**src/rtl/concat_pkg.sv**
```systemverilog
`default_nettype none
// ============================================================================
// Module   : concat_pkg
// Purpose  : Shared definitions for the concat/merge pipeline.
//            Declares the per-lane mode encodings and the default
//            shift-amount and lane-output widths.
// Ports    : none (package)
// Revision : 1.0  initial release
// ============================================================================
package concat_pkg;

    // Per-lane operating mode, carried with each beat
    typedef enum logic [1:0] {
        MODE_SPLIT = 2'b00,  // A shifted to nonconcatOut, B dropped
        MODE_OR    = 2'b01,  // concatOut = shifted A | shifted B
        MODE_ADD   = 2'b10,  // concatOut = shifted A + shifted B (truncated)
        MODE_RSVD  = 2'b11   // both outputs zero, no flags
    } lane_mode_e;

    localparam int DEF_OUT_W = 24;
    localparam int DEF_SH_W  = 5;

endpackage : concat_pkg
`default_nettype wire

```
**src/rtl/concat_merge_pipe_shift_lane.sv**
```systemverilog
`default_nettype none
// ============================================================================
// Module   : shift_lane
// Purpose  : Combinational left shift of a narrow operand into an OUT_W-bit
//            field. Flags any set operand bit pushed past bit OUT_W-1
//            (including shift amounts >= OUT_W).
// Ports    : value   in  IN_W   operand, zero-extended before shifting
//            shamt   in  SH_W   left-shift amount
//            shifted out OUT_W  low OUT_W bits of the shifted operand
//            ovf     out 1      a set bit was lost above OUT_W-1
// Revision : 1.0  initial release
// ============================================================================
module shift_lane
    import concat_pkg::*;
#(
    parameter int IN_W  = 4,
    parameter int SH_W  = DEF_SH_W,
    parameter int OUT_W = DEF_OUT_W
) (
    input  logic [IN_W-1:0]  value,
    input  logic [SH_W-1:0]  shamt,
    output logic [OUT_W-1:0] shifted,
    output logic             ovf
);

    // Wide enough that no operand bit can fall off the top for any shift
    // amount, so everything above OUT_W-1 is exactly what was dropped.
    localparam int c_ext_w = OUT_W + (1 << SH_W);

    logic [c_ext_w-1:0] w_ext;

    assign w_ext   = {{(c_ext_w - IN_W){1'b0}}, value} << shamt;
    assign shifted = w_ext[OUT_W-1:0];
    assign ovf     = |w_ext[c_ext_w-1:OUT_W];

endmodule : shift_lane
`default_nettype wire

```
**src/rtl/concat_merge_pipe.sv**
```systemverilog
`default_nettype none
// ============================================================================
// Module   : concat_merge_pipe
// Purpose  : Two-stage pipelined shift-and-merge of PIM partial results.
//            S1 registers the per-lane shifted operands, mode and shift
//            overflow; S2 registers the merged outputs, overlap flags and
//            final overflow. Valid/ready handshake with a saturating
//            overlap counter.
// Ports    : clk, reset                  clock / synchronous active-high reset
//            in_valid, in_ready          input handshake
//            computeA, computeB          packed per-lane operands
//            weightA, weightB            packed per-lane shift amounts
//            laneMode                    packed per-lane 2-bit mode
//            clr_cnt                     clear overlap counter (beats a hit)
//            out_valid, out_ready        output handshake
//            concatOut, nonconcatOut     packed per-lane OUT_W results
//            lane_ovf, lane_ovlp         per-lane overflow / OR-overlap flags
//            ovlp_cnt                    saturating overlap count
// Revision : 1.0  initial release
// ============================================================================
module concat_merge_pipe
    import concat_pkg::*;
#(
    parameter int N_LANE = 12,
    parameter int A_W    = 4,
    parameter int B_W    = 6,
    parameter int SH_W   = DEF_SH_W,
    parameter int OUT_W  = DEF_OUT_W,
    parameter int CNT_W  = 16
) (
    input  logic                    clk,
    input  logic                    reset,
    input  logic                    in_valid,
    output logic                    in_ready,
    input  logic [N_LANE*A_W-1:0]   computeA,
    input  logic [N_LANE*B_W-1:0]   computeB,
    input  logic [N_LANE*SH_W-1:0]  weightA,
    input  logic [N_LANE*SH_W-1:0]  weightB,
    input  logic [N_LANE*2-1:0]     laneMode,
    input  logic                    clr_cnt,
    output logic                    out_valid,
    input  logic                    out_ready,
    output logic [N_LANE*OUT_W-1:0] concatOut,
    output logic [N_LANE*OUT_W-1:0] nonconcatOut,
    output logic [N_LANE-1:0]       lane_ovf,
    output logic [N_LANE-1:0]       lane_ovlp,
    output logic [CNT_W-1:0]        ovlp_cnt
);

    // ------------------------------------------------------------------
    // Shifters and stage-1 overflow selection
    // ------------------------------------------------------------------
    logic [N_LANE-1:0][OUT_W-1:0] w_sa;
    logic [N_LANE-1:0][OUT_W-1:0] w_sb;
    logic [N_LANE-1:0]            w_ova;
    logic [N_LANE-1:0]            w_ovb;
    logic [N_LANE-1:0]            w_s1_ovf;

    for (genvar gi = 0; gi < N_LANE; gi++) begin : g_lane
        logic [1:0] w_mode;

        assign w_mode = laneMode[gi*2 +: 2];

        shift_lane #(.IN_W(A_W), .SH_W(SH_W), .OUT_W(OUT_W)) u_shift_a (
            .value   (computeA[gi*A_W +: A_W]),
            .shamt   (weightA[gi*SH_W +: SH_W]),
            .shifted (w_sa[gi]),
            .ovf     (w_ova[gi])
        );

        shift_lane #(.IN_W(B_W), .SH_W(SH_W), .OUT_W(OUT_W)) u_shift_b (
            .value   (computeB[gi*B_W +: B_W]),
            .shamt   (weightB[gi*SH_W +: SH_W]),
            .shifted (w_sb[gi]),
            .ovf     (w_ovb[gi])
        );

        // B never reaches an output in SPLIT mode, so its lost bits are not
        // reported there; reserved mode raises no flags at all.
        assign w_s1_ovf[gi] = (w_mode == MODE_SPLIT) ? w_ova[gi] :
                              (w_mode == MODE_RSVD)  ? 1'b0      :
                                                       (w_ova[gi] | w_ovb[gi]);
    end

    // ------------------------------------------------------------------
    // Handshake: a stage advances when it is empty or its successor moves
    // ------------------------------------------------------------------
    logic r_s1_v;
    logic r_s2_v;
    logic w_s2_en;
    logic w_s1_en;

    assign w_s2_en  = !r_s2_v || out_ready;
    assign w_s1_en  = !r_s1_v || w_s2_en;
    assign in_ready = w_s1_en;

    // ------------------------------------------------------------------
    // Stage 1 registers
    // ------------------------------------------------------------------
    logic [N_LANE-1:0][OUT_W-1:0] r_s1_sa;
    logic [N_LANE-1:0][OUT_W-1:0] r_s1_sb;
    logic [N_LANE-1:0][1:0]       r_s1_mode;
    logic [N_LANE-1:0]            r_s1_ovf;

    always_ff @(posedge clk) begin
        if (reset) begin
            r_s1_v    <= 1'b0;
            r_s1_sa   <= '0;
            r_s1_sb   <= '0;
            r_s1_mode <= '0;
            r_s1_ovf  <= '0;
        end else if (w_s1_en) begin
            r_s1_v <= in_valid;
            // Data only moves with a real beat; bubbles leave it untouched
            if (in_valid) begin
                r_s1_sa   <= w_sa;
                r_s1_sb   <= w_sb;
                r_s1_mode <= laneMode;
                r_s1_ovf  <= w_s1_ovf;
            end
        end
    end

    // ------------------------------------------------------------------
    // Stage 2 merge logic
    // ------------------------------------------------------------------
    logic [N_LANE-1:0][OUT_W-1:0] w_cat;
    logic [N_LANE-1:0][OUT_W-1:0] w_ncat;
    logic [N_LANE-1:0]            w_ovf;
    logic [N_LANE-1:0]            w_ovlp;
    logic [OUT_W:0]               w_sum;

    always_comb begin
        w_cat  = '0;
        w_ncat = '0;
        w_ovf  = '0;
        w_ovlp = '0;
        w_sum  = '0;
        for (int i = 0; i < N_LANE; i++) begin
            w_sum = {1'b0, r_s1_sa[i]} + {1'b0, r_s1_sb[i]};
            case (r_s1_mode[i])
                MODE_SPLIT: begin
                    w_ncat[i] = r_s1_sa[i];
                    w_ovf[i]  = r_s1_ovf[i];
                end
                MODE_OR: begin
                    w_cat[i]  = r_s1_sa[i] | r_s1_sb[i];
                    w_ovf[i]  = r_s1_ovf[i];
                    w_ovlp[i] = |(r_s1_sa[i] & r_s1_sb[i]);
                end
                MODE_ADD: begin
                    // Carry out of the OUT_W-bit sum is lost data too
                    w_cat[i] = w_sum[OUT_W-1:0];
                    w_ovf[i] = r_s1_ovf[i] | w_sum[OUT_W];
                end
                default: ;
            endcase
        end
    end

    // ------------------------------------------------------------------
    // Stage 2 registers (the module outputs)
    // ------------------------------------------------------------------
    logic [N_LANE-1:0][OUT_W-1:0] r_cat;
    logic [N_LANE-1:0][OUT_W-1:0] r_ncat;
    logic [N_LANE-1:0]            r_ovf;
    logic [N_LANE-1:0]            r_ovlp;

    always_ff @(posedge clk) begin
        if (reset) begin
            r_s2_v <= 1'b0;
            r_cat  <= '0;
            r_ncat <= '0;
            r_ovf  <= '0;
            r_ovlp <= '0;
        end else if (w_s2_en) begin
            r_s2_v <= r_s1_v;
            if (r_s1_v) begin
                r_cat  <= w_cat;
                r_ncat <= w_ncat;
                r_ovf  <= w_ovf;
                r_ovlp <= w_ovlp;
            end
        end
    end

    // ------------------------------------------------------------------
    // Saturating overlap counter, counts only beats taken downstream
    // ------------------------------------------------------------------
    logic [CNT_W-1:0] r_cnt;
    logic [CNT_W:0]   w_pop;
    logic [CNT_W:0]   w_cnt_sum;
    logic [CNT_W-1:0] w_cnt_next;

    always_comb begin
        w_pop = '0;
        for (int i = 0; i < N_LANE; i++) begin
            w_pop = w_pop + {{CNT_W{1'b0}}, r_ovlp[i]};
        end
    end

    assign w_cnt_sum  = {1'b0, r_cnt} + w_pop;
    assign w_cnt_next = w_cnt_sum[CNT_W] ? {CNT_W{1'b1}} : w_cnt_sum[CNT_W-1:0];

    always_ff @(posedge clk) begin
        if (reset) begin
            r_cnt <= '0;
        end else if (clr_cnt) begin
            r_cnt <= '0;
        end else if (r_s2_v && out_ready) begin
            r_cnt <= w_cnt_next;
        end
    end

    // ------------------------------------------------------------------
    // Outputs
    // ------------------------------------------------------------------
    assign out_valid    = r_s2_v;
    assign concatOut    = r_cat;
    assign nonconcatOut = r_ncat;
    assign lane_ovf     = r_ovf;
    assign lane_ovlp    = r_ovlp;
    assign ovlp_cnt     = r_cnt;

endmodule : concat_merge_pipe
`default_nettype wire

```
**config.mk**
```make
export PLATFORM = asap7
export DESIGN_NAME = concat_merge_pipe
export DESIGN_NICKNAME = d
export VERILOG_FILES = /design/src/rtl/concat_pkg.sv /design/src/rtl/concat_merge_pipe_shift_lane.sv /design/src/rtl/concat_merge_pipe.sv
export SDC_FILE = /design/constraint.sdc
export NUM_CORES = 2
export LEC_CHECK = 0
export BUFFER_PORTS_ARGS = -buffer_cell BUFx2_ASAP7_75t_R
export CORE_ASPECT_RATIO = 1.5
export CORE_UTILIZATION = 40
export CORNER = WC
export CTS_CLUSTER_SIZE = 12
export DETAILED_ROUTE_END_ITERATION = 12
export SLEW_MARGIN = 5
export SYNTH_ARGS = -nofsm -noshare
export SYNTH_HDL_FRONTEND = slang
export SYNTH_SLANG_ARGS = --single-unit
```
**constraint.sdc**
```tcl
# times in ps, capacitances in fF
create_clock -name clk -period 3120 [get_ports clk]
set_input_delay 312 -clock clk [delete_from_list [all_inputs] [get_ports clk]]
set_output_delay 312 -clock clk [all_outputs]
set_load 5 [all_outputs]
```
Word-level counts from Yosys, hierarchy flattened
Cells that the tools add are included.
{ "word_totals": {"register_bits": 1230, "output_inout_bits": 618, "elab_cells": 351} }
{ "classes": {"eq_ne": 36, "bitwise_logic": 48, "shifts": 24, "muxes": 73, "n_addsub": 24, "reduce_logical": 80} }
{ "op_table": {"columns": ["cell", "count"], "rows": [
  ["$reduce_or A32 Y1", 24],
  ["$shl A4 B5 Y56", 12],
  ["$shl A6 B5 Y56", 12],
  ["$pmux W24 S2", 12],
  ["$add A24 B24 Y25", 12],
  ["$and A24 B24 Y24", 12],
  ["$mux W24", 12],
  ["$or A24 B24 Y24", 12],
  ["$reduce_or A24 Y1", 12],
  ["$eq A2 B2 Y1 const B", 24],
  ["$logic_not A2 Y1", 24],
  ["$mux W1", 36],
  ["$reduce_or A2 Y1", 13],
  ["$eq A2 B1 Y1 const B", 12],
  ["$or A1 B1 Y1", 24],
  ["$pmux W1 S2", 12],
  ["$add A16 B12 Y17", 1],
  ["$mux W16", 1],
  ["$add A11 B1 Y12", 1],
  ["$add A10 B1 Y11", 1],
  ["$add A9 B1 Y10", 1],
  ["$add A8 B1 Y9", 1],
  ["$add A7 B1 Y8", 1],
  ["$add A6 B1 Y7", 1],
  ["9 further kinds", 12]
]} }

Longest topological paths before layout
{ "depth": {"ltp_word": 13, "depth_mapped": 19} }

Hierarchy
From an unflattened synthesis, not the netlist that was laid out.
{ "hier_totals": {"cells_unflattened": 10649, "area_unflattened_um2": 1269.976} }
{ "modules_own_cells": {"columns": ["module", "seq_area_each_um2", "area_each_um2", "n_inst", "cells_per_inst"], "rows": [
  ["concat_merge_pipe", 358.668, 1042.178, 1, 8285],
  ["shift_lane (g_lane[0].u_shift_b ...)", 0.000, 10.935, 12, 109],
  ["shift_lane (g_lane[0].u_shift_a ...)", 0.000, 8.048, 12, 88]
]} }

Least setup slack after synthesis
No wires, ideal clock.
{ "synth_path": {"kind": "flip-flop to flip-flop", "from": "register r_ovlp[1] (netlist: lane_ovlp[1])", "to": "register r_cnt[10] (netlist: ovlp_cnt[10])", "arrival_ps": 1063.1, "path_stages_with_launch": 19, "slack_ps": 2029.4, "setup_ps": 27.6, "synth_period_minus_slack_ps": 1090.6, "path_cell_list": "DFFHQNx1 -> INVx1 -> FAx1 -> FAx1 -> INVx1 -> FAx1 -> FAx1 -> INVx1 -> FAx1 -> FAx1 -> INVx1 -> MAJx2 -> OA211x2 -> OR3x1 -> OR2x2 -> OR3x1 -> NAND2x1 -> OA211x2 -> BUFx2"} }
{ "synth_via": {"elab_chain_cells": 13} }
{ "synth_rtl": {"columns": ["item", "line", "source"], "rows": [
  ["start, declared", "concat_merge_pipe.sv:167", "logic [N_LANE-1:0] r_ovlp;"],
  ["start signal, assigned", "concat_merge_pipe.sv:182", "r_ovlp <= w_ovlp;"],
  ["$add A1 B1 Y2", "concat_merge_pipe.sv:198", "w_pop = w_pop + {{CNT_W{1'b0}}, r_ovlp[i]};"],
  ["$add A2 B1 Y3", "concat_merge_pipe.sv:198", null],
  ["$add A3 B1 Y4", "concat_merge_pipe.sv:198", null],
  ["$add A4 B1 Y5", "concat_merge_pipe.sv:198", null],
  ["$add A5 B1 Y6", "concat_merge_pipe.sv:198", null],
  ["$add A6 B1 Y7", "concat_merge_pipe.sv:198", null],
  ["$add A7 B1 Y8", "concat_merge_pipe.sv:198", null],
  ["$add A8 B1 Y9", "concat_merge_pipe.sv:198", null],
  ["$add A9 B1 Y10", "concat_merge_pipe.sv:198", null],
  ["$add A10 B1 Y11", "concat_merge_pipe.sv:198", null],
  ["$add A11 B1 Y12", "concat_merge_pipe.sv:198", null],
  ["$add A16 B12 Y17", "concat_merge_pipe.sv:202", "assign w_cnt_sum = {1'b0, r_cnt} + w_pop;"],
  ["$mux W16", "concat_merge_pipe.sv:203", "assign w_cnt_next = w_cnt_sum[CNT_W] ? {CNT_W{1'b1}} : w_cnt_sum[CNT_W-1:0];"],
  ["end signal, assigned", "concat_merge_pipe.sv:211", "r_cnt <= w_cnt_next;"],
  ["end, declared", "concat_merge_pipe.sv:190", "logic [CNT_W-1:0] r_cnt;"]
]} }
Every way passes these cells.
A chain may end at the register's enable or synchronous reset.

Worst setup path after layout
{ "layout_path": {"from": "register r_ovlp[1] (netlist: lane_ovlp[1])", "to": "register r_cnt[11] (netlist: ovlp_cnt[11])"} }
The elaborated chain is that of the path after synthesis.

==> summary.md <==
| Metric | Value |
|---|---|
| Synthesized instance count | `9421` |
| Cell mode on critical path | `FAx1` |
| Syn Area/Cell | `0.123 µm²` |
| Vias in the first global route | `78370` |
| Final number of setup-violating endpoints | `0` |
| Hold Crit Class | `flop to flop` |
| Via/cell ratio | `8.36` |
| Crit Path Max Fanout | `7` |
| Io pins | `887` |
| Sequential share of the synthesized area | `30.9%` |
| Slew Limit Fails | `0` |
| Total GRT Usage | `12.6%` |
| WP data arrival | `1259 ps` |
| Synth warn | `1` |
| Crit-path max cell delay | `133 ps` |
| Chip width | `46.0 µm` |
| Internal Power | `0.726 mW` |
| Post CTS Setup Buffer Count | `0` |
| Hold WS | `79.2 ps` |
| Share of cells above drive strength 1 | `42.8%` |
| Final hold vios | `0` |
| Crit path kind | `flop to flop` |
| Most common cell after layout, fill and taps aside | `DFFHQNx1` |
| Diodes inserted | `0` |
| TNS Setup | `0 ps` |
| Asr flop ratio synth | `0%` |
| DR vias | `87104` |
| First-pass GRT wire length | `49.0 mm` |
| Htree depth | `3` |
| Initial core utilization | `40.1%` |
| Req. time, crit path | `3238 ps` |
| Crit path cell chain | `INVx1, FAx1, FAx1, INVx1, FAx1, FAx1, INVx1, FAx1, FAx1, INVx1, MAJx2, OA211x2, OR3x1, OR2x2, NOR2x1, OR5x1, AND3x1` |
| Buf/Inv on CP | `4` |
| Place WS | `1968 ps` |
| Comb power frac | `15.4%` |
| Library cells used by synthesis | `47` |
| Largest net degree at the start of global routing | `88` |
| First drt pass iteration count | `6` |
| Nets | `10101` |
| Detailed placement HPWL | `26.5 mm` |
| M4 WL | `3.75 mm` |
| Yosys reg bits | `1230` |
| M3 WL post-DR | `16.8 mm` |
| Utilization after layout | `43.3%` |
| Wire per inst | `3.30 µm` |
| Die H | `68.0 µm` |
| Sw frac | `24.5%` |
| CTS clock-pin slew for the worst setup and hold paths | `19 ps` |
| CTS tree | `done` |
| Fin cells | `10414` |
| Post-route DRC | `0` |
| Run status | `complete, no violations` |
| Total Routed Length | `34.3 mm` |
| P&R area growth vs syn | `7.88%` |
| Most frequent cells in the layout | `DFFHQNx1, INVx1, BUFx2` |
| Synth Net Count | `9727` |
| CORE AREA | `0.00290 mm²` |
| DR iter-0 viols | `2091` |
| Crit-path leading delay family | `adder cells` |
| Row cnt | `244` |
| Clock Sinks | `1230` |
| Setup ws final | `1979 ps` |
| PortBufs | `886` |
| Leakage power | `17500 nW` |
| Hold buffers post-CTS | `0` |
| PwrDens | `787 mW/mm²` |
| RSZ-0062 raised after global routing | `false` |
| Slowest CP cell | `FAx1` |
| Clock buffers created by TritonCTS | `112` |
| Gp weighted congestion | `0.630` |
| GRT Residual Overflow | `0` |
| Tmin final | `1141 ps` |
| Worst setup SP type | `flop` |
| Switching power total | `0.241 mW` |
| Final Skew | `23.5 ps` |
| Worst-skew pair later-pin latency | `157 ps` |
| Crit. End Element | `flop` |
| Clock buffer depth | `3` |
| Main synth FF type | `DFFHQNx1` |
| Final ANT Viol Nets | `0` |
| Achievable Freq | `877 MHz` |
| WL M2 | `12.6 mm` |
| PostCTS Resize Cnt | `0` |
| Post-Syn Area | `0.00116 mm²` |
| Max_slew headroom | `10.4%` |
| Max capacitance violation total | `0` |
| Clk pwr share | `44.6%` |
| Worst-Margin Slew | `287 ps` |
| Die area | `0.00313 mm²` |
| Final period util | `36.6%` |
| VDD IR max | `0.000706 V` |
| CTS Root Cell | `BUFx16f` |
| Cells after DPL | `10291` |
| Flop pwr share | `40.0%` |
[per-stage QoR]
stage | area (µm²) | total power, mW
2_1_floorplan | 1160 | 0.531
3_3_place_gp | 1200 | 0.555
3_5_place_dp | 1200 | 0.556
4_1_cts | 1250 | 0.990
5_1_grt | 1250 | 1.01
6_report | 1250 | 0.985
[final cells by class]
cell class	instances	area, µm²
clock inverter	5	2.30
fill	14373	1640
tap	611	17.8
inverter	1058	46.3
sequential	1230	359
clock buffer	117	50.1
multi-input combinational	6429	704
timing repair buffer	964	72.8
[cell usage after synthesis, types with 5 or more instances]
| library cell | count | area (µm²) |
|---|---|---|
| AO32x1 | 35 | 4.08 |
| AND5x1 | 42 | 4.90 |
| AO211x2 | 5 | 1.17 |
| OA31x2 | 9 | 1.97 |
| AND4x1 | 79 | 8.06 |
| OR2x2 | 283 | 24.8 |
| BUFx3 | 9 | 0.787 |
| AOI22x1 | 35 | 5.10 |
| XNOR2x1 | 14 | 2.45 |
| OAI22x1 | 471 | 68.7 |
| AOI221x1 | 9 | 1.84 |
| FAx1 | 37 | 7.55 |
| MAJx2 | 195 | 25.6 |
| OA21x2 | 726 | 74.1 |
| OA211x2 | 185 | 21.6 |
| OAI21x1 | 54 | 6.30 |
| NAND3x1 | 14 | 2.25 |
| AOI211x1 | 59 | 10.3 |
| OR4x1 | 57 | 5.82 |
| XNOR2x2 | 268 | 43.0 |
| XOR2x2 | 223 | 35.8 |
| NAND2x1 | 398 | 34.8 |
| AO21x1 | 487 | 42.6 |
| BUFx2 | 691 | 50.4 |
| INVx1 | 1057 | 46.2 |
| OR5x1 | 11 | 1.28 |
| DFFHQNx1 | 1230 | 359 |
| AOI21x1 | 125 | 14.6 |
| AO221x1 | 30 | 4.37 |
| OA222x2 | 186 | 32.5 |
| AND3x1 | 142 | 12.4 |
| NOR2x1 | 696 | 60.9 |
| NOR3x1 | 6 | 0.962 |
| AO22x1 | 16 | 2.10 |
| AND2x2 | 883 | 77.2 |
| OR3x1 | 507 | 44.4 |
| OA22x2 | 131 | 19.1 |
[metal layers]
| metal | share of wire [%] | vias to the layer above | GRT usage (%) |
|---|---|---|---|
| M3 | 49 | 5076 | 26.2 |
| M7 | 0 | - | 0 |
| M4 | 11 | 766 | 4.47 |
| M5 | 3.4 | 10 | 2.81 |
| M6 | 0.0029 | 0 | 0 |
| M1 | - | 32657 | - |
| M2 | 37 | 48595 | 27.9 |
[sequential cells by signal (all words and copies together), names as in the netlist]
| signal | cells |
|---|---|
| concatOut | 288 |
| nonconcatOut | 288 |
| r_s1_sa | 288 |
| r_s1_sb | 288 |
| r_s1_mode | 24 |
| ovlp_cnt | 16 |
| lane_ovf | 12 |
| lane_ovlp | 12 |
| r_s1_ovf | 12 |
| out_valid | 1 |
| r_s1_v | 1 |
[logic make-up after synthesis]
group                      share of synthesized area [%]
and+or+nand+nor                                     23.9
AOI/OAI and AO/OA                                   26.8
buffers and inverters                               8.44
DFF                                                 30.9
xor gates and xnor gates                            7.02
adders and majority gates                           2.85
[path summary, 6_finish.rpt]
| check | start | endpoint | slack (ps) | cells after the start |
|---|---|---|---|---|
| worst max-delay path | lane_ovlp[1]$_SDFFE_PP0P_ | ovlp_cnt[11]$_SDFFE_PP0P_ | 1979 | 17 |
| worst min-delay path | lane_ovf[3]$_SDFFE_PP0P_ | lane_ovf[3]$_SDFFE_PP0P_ | 79 | 1 |
| worst max register to register | lane_ovlp[1]$_SDFFE_PP0P_ | ovlp_cnt[11]$_SDFFE_PP0P_ | 1979 | 17 |
| worst min register to register | lane_ovf[3]$_SDFFE_PP0P_ | lane_ovf[3]$_SDFFE_PP0P_ | 79 | 1 |
[power by group through the flow]
stage	Sequential, mW	Clock [mW]	Combinational, mW
6_report	0.394	0.440	0.151
5_1_grt	0.394	0.458	0.157
4_1_cts	0.394	0.445	0.151
3_5_place_dp	0.405	0	0.151
3_3_place_gp	0.405	0	0.150
2_1_floorplan	0.401	0	0.130
Power figures use the tool's default switching activity.
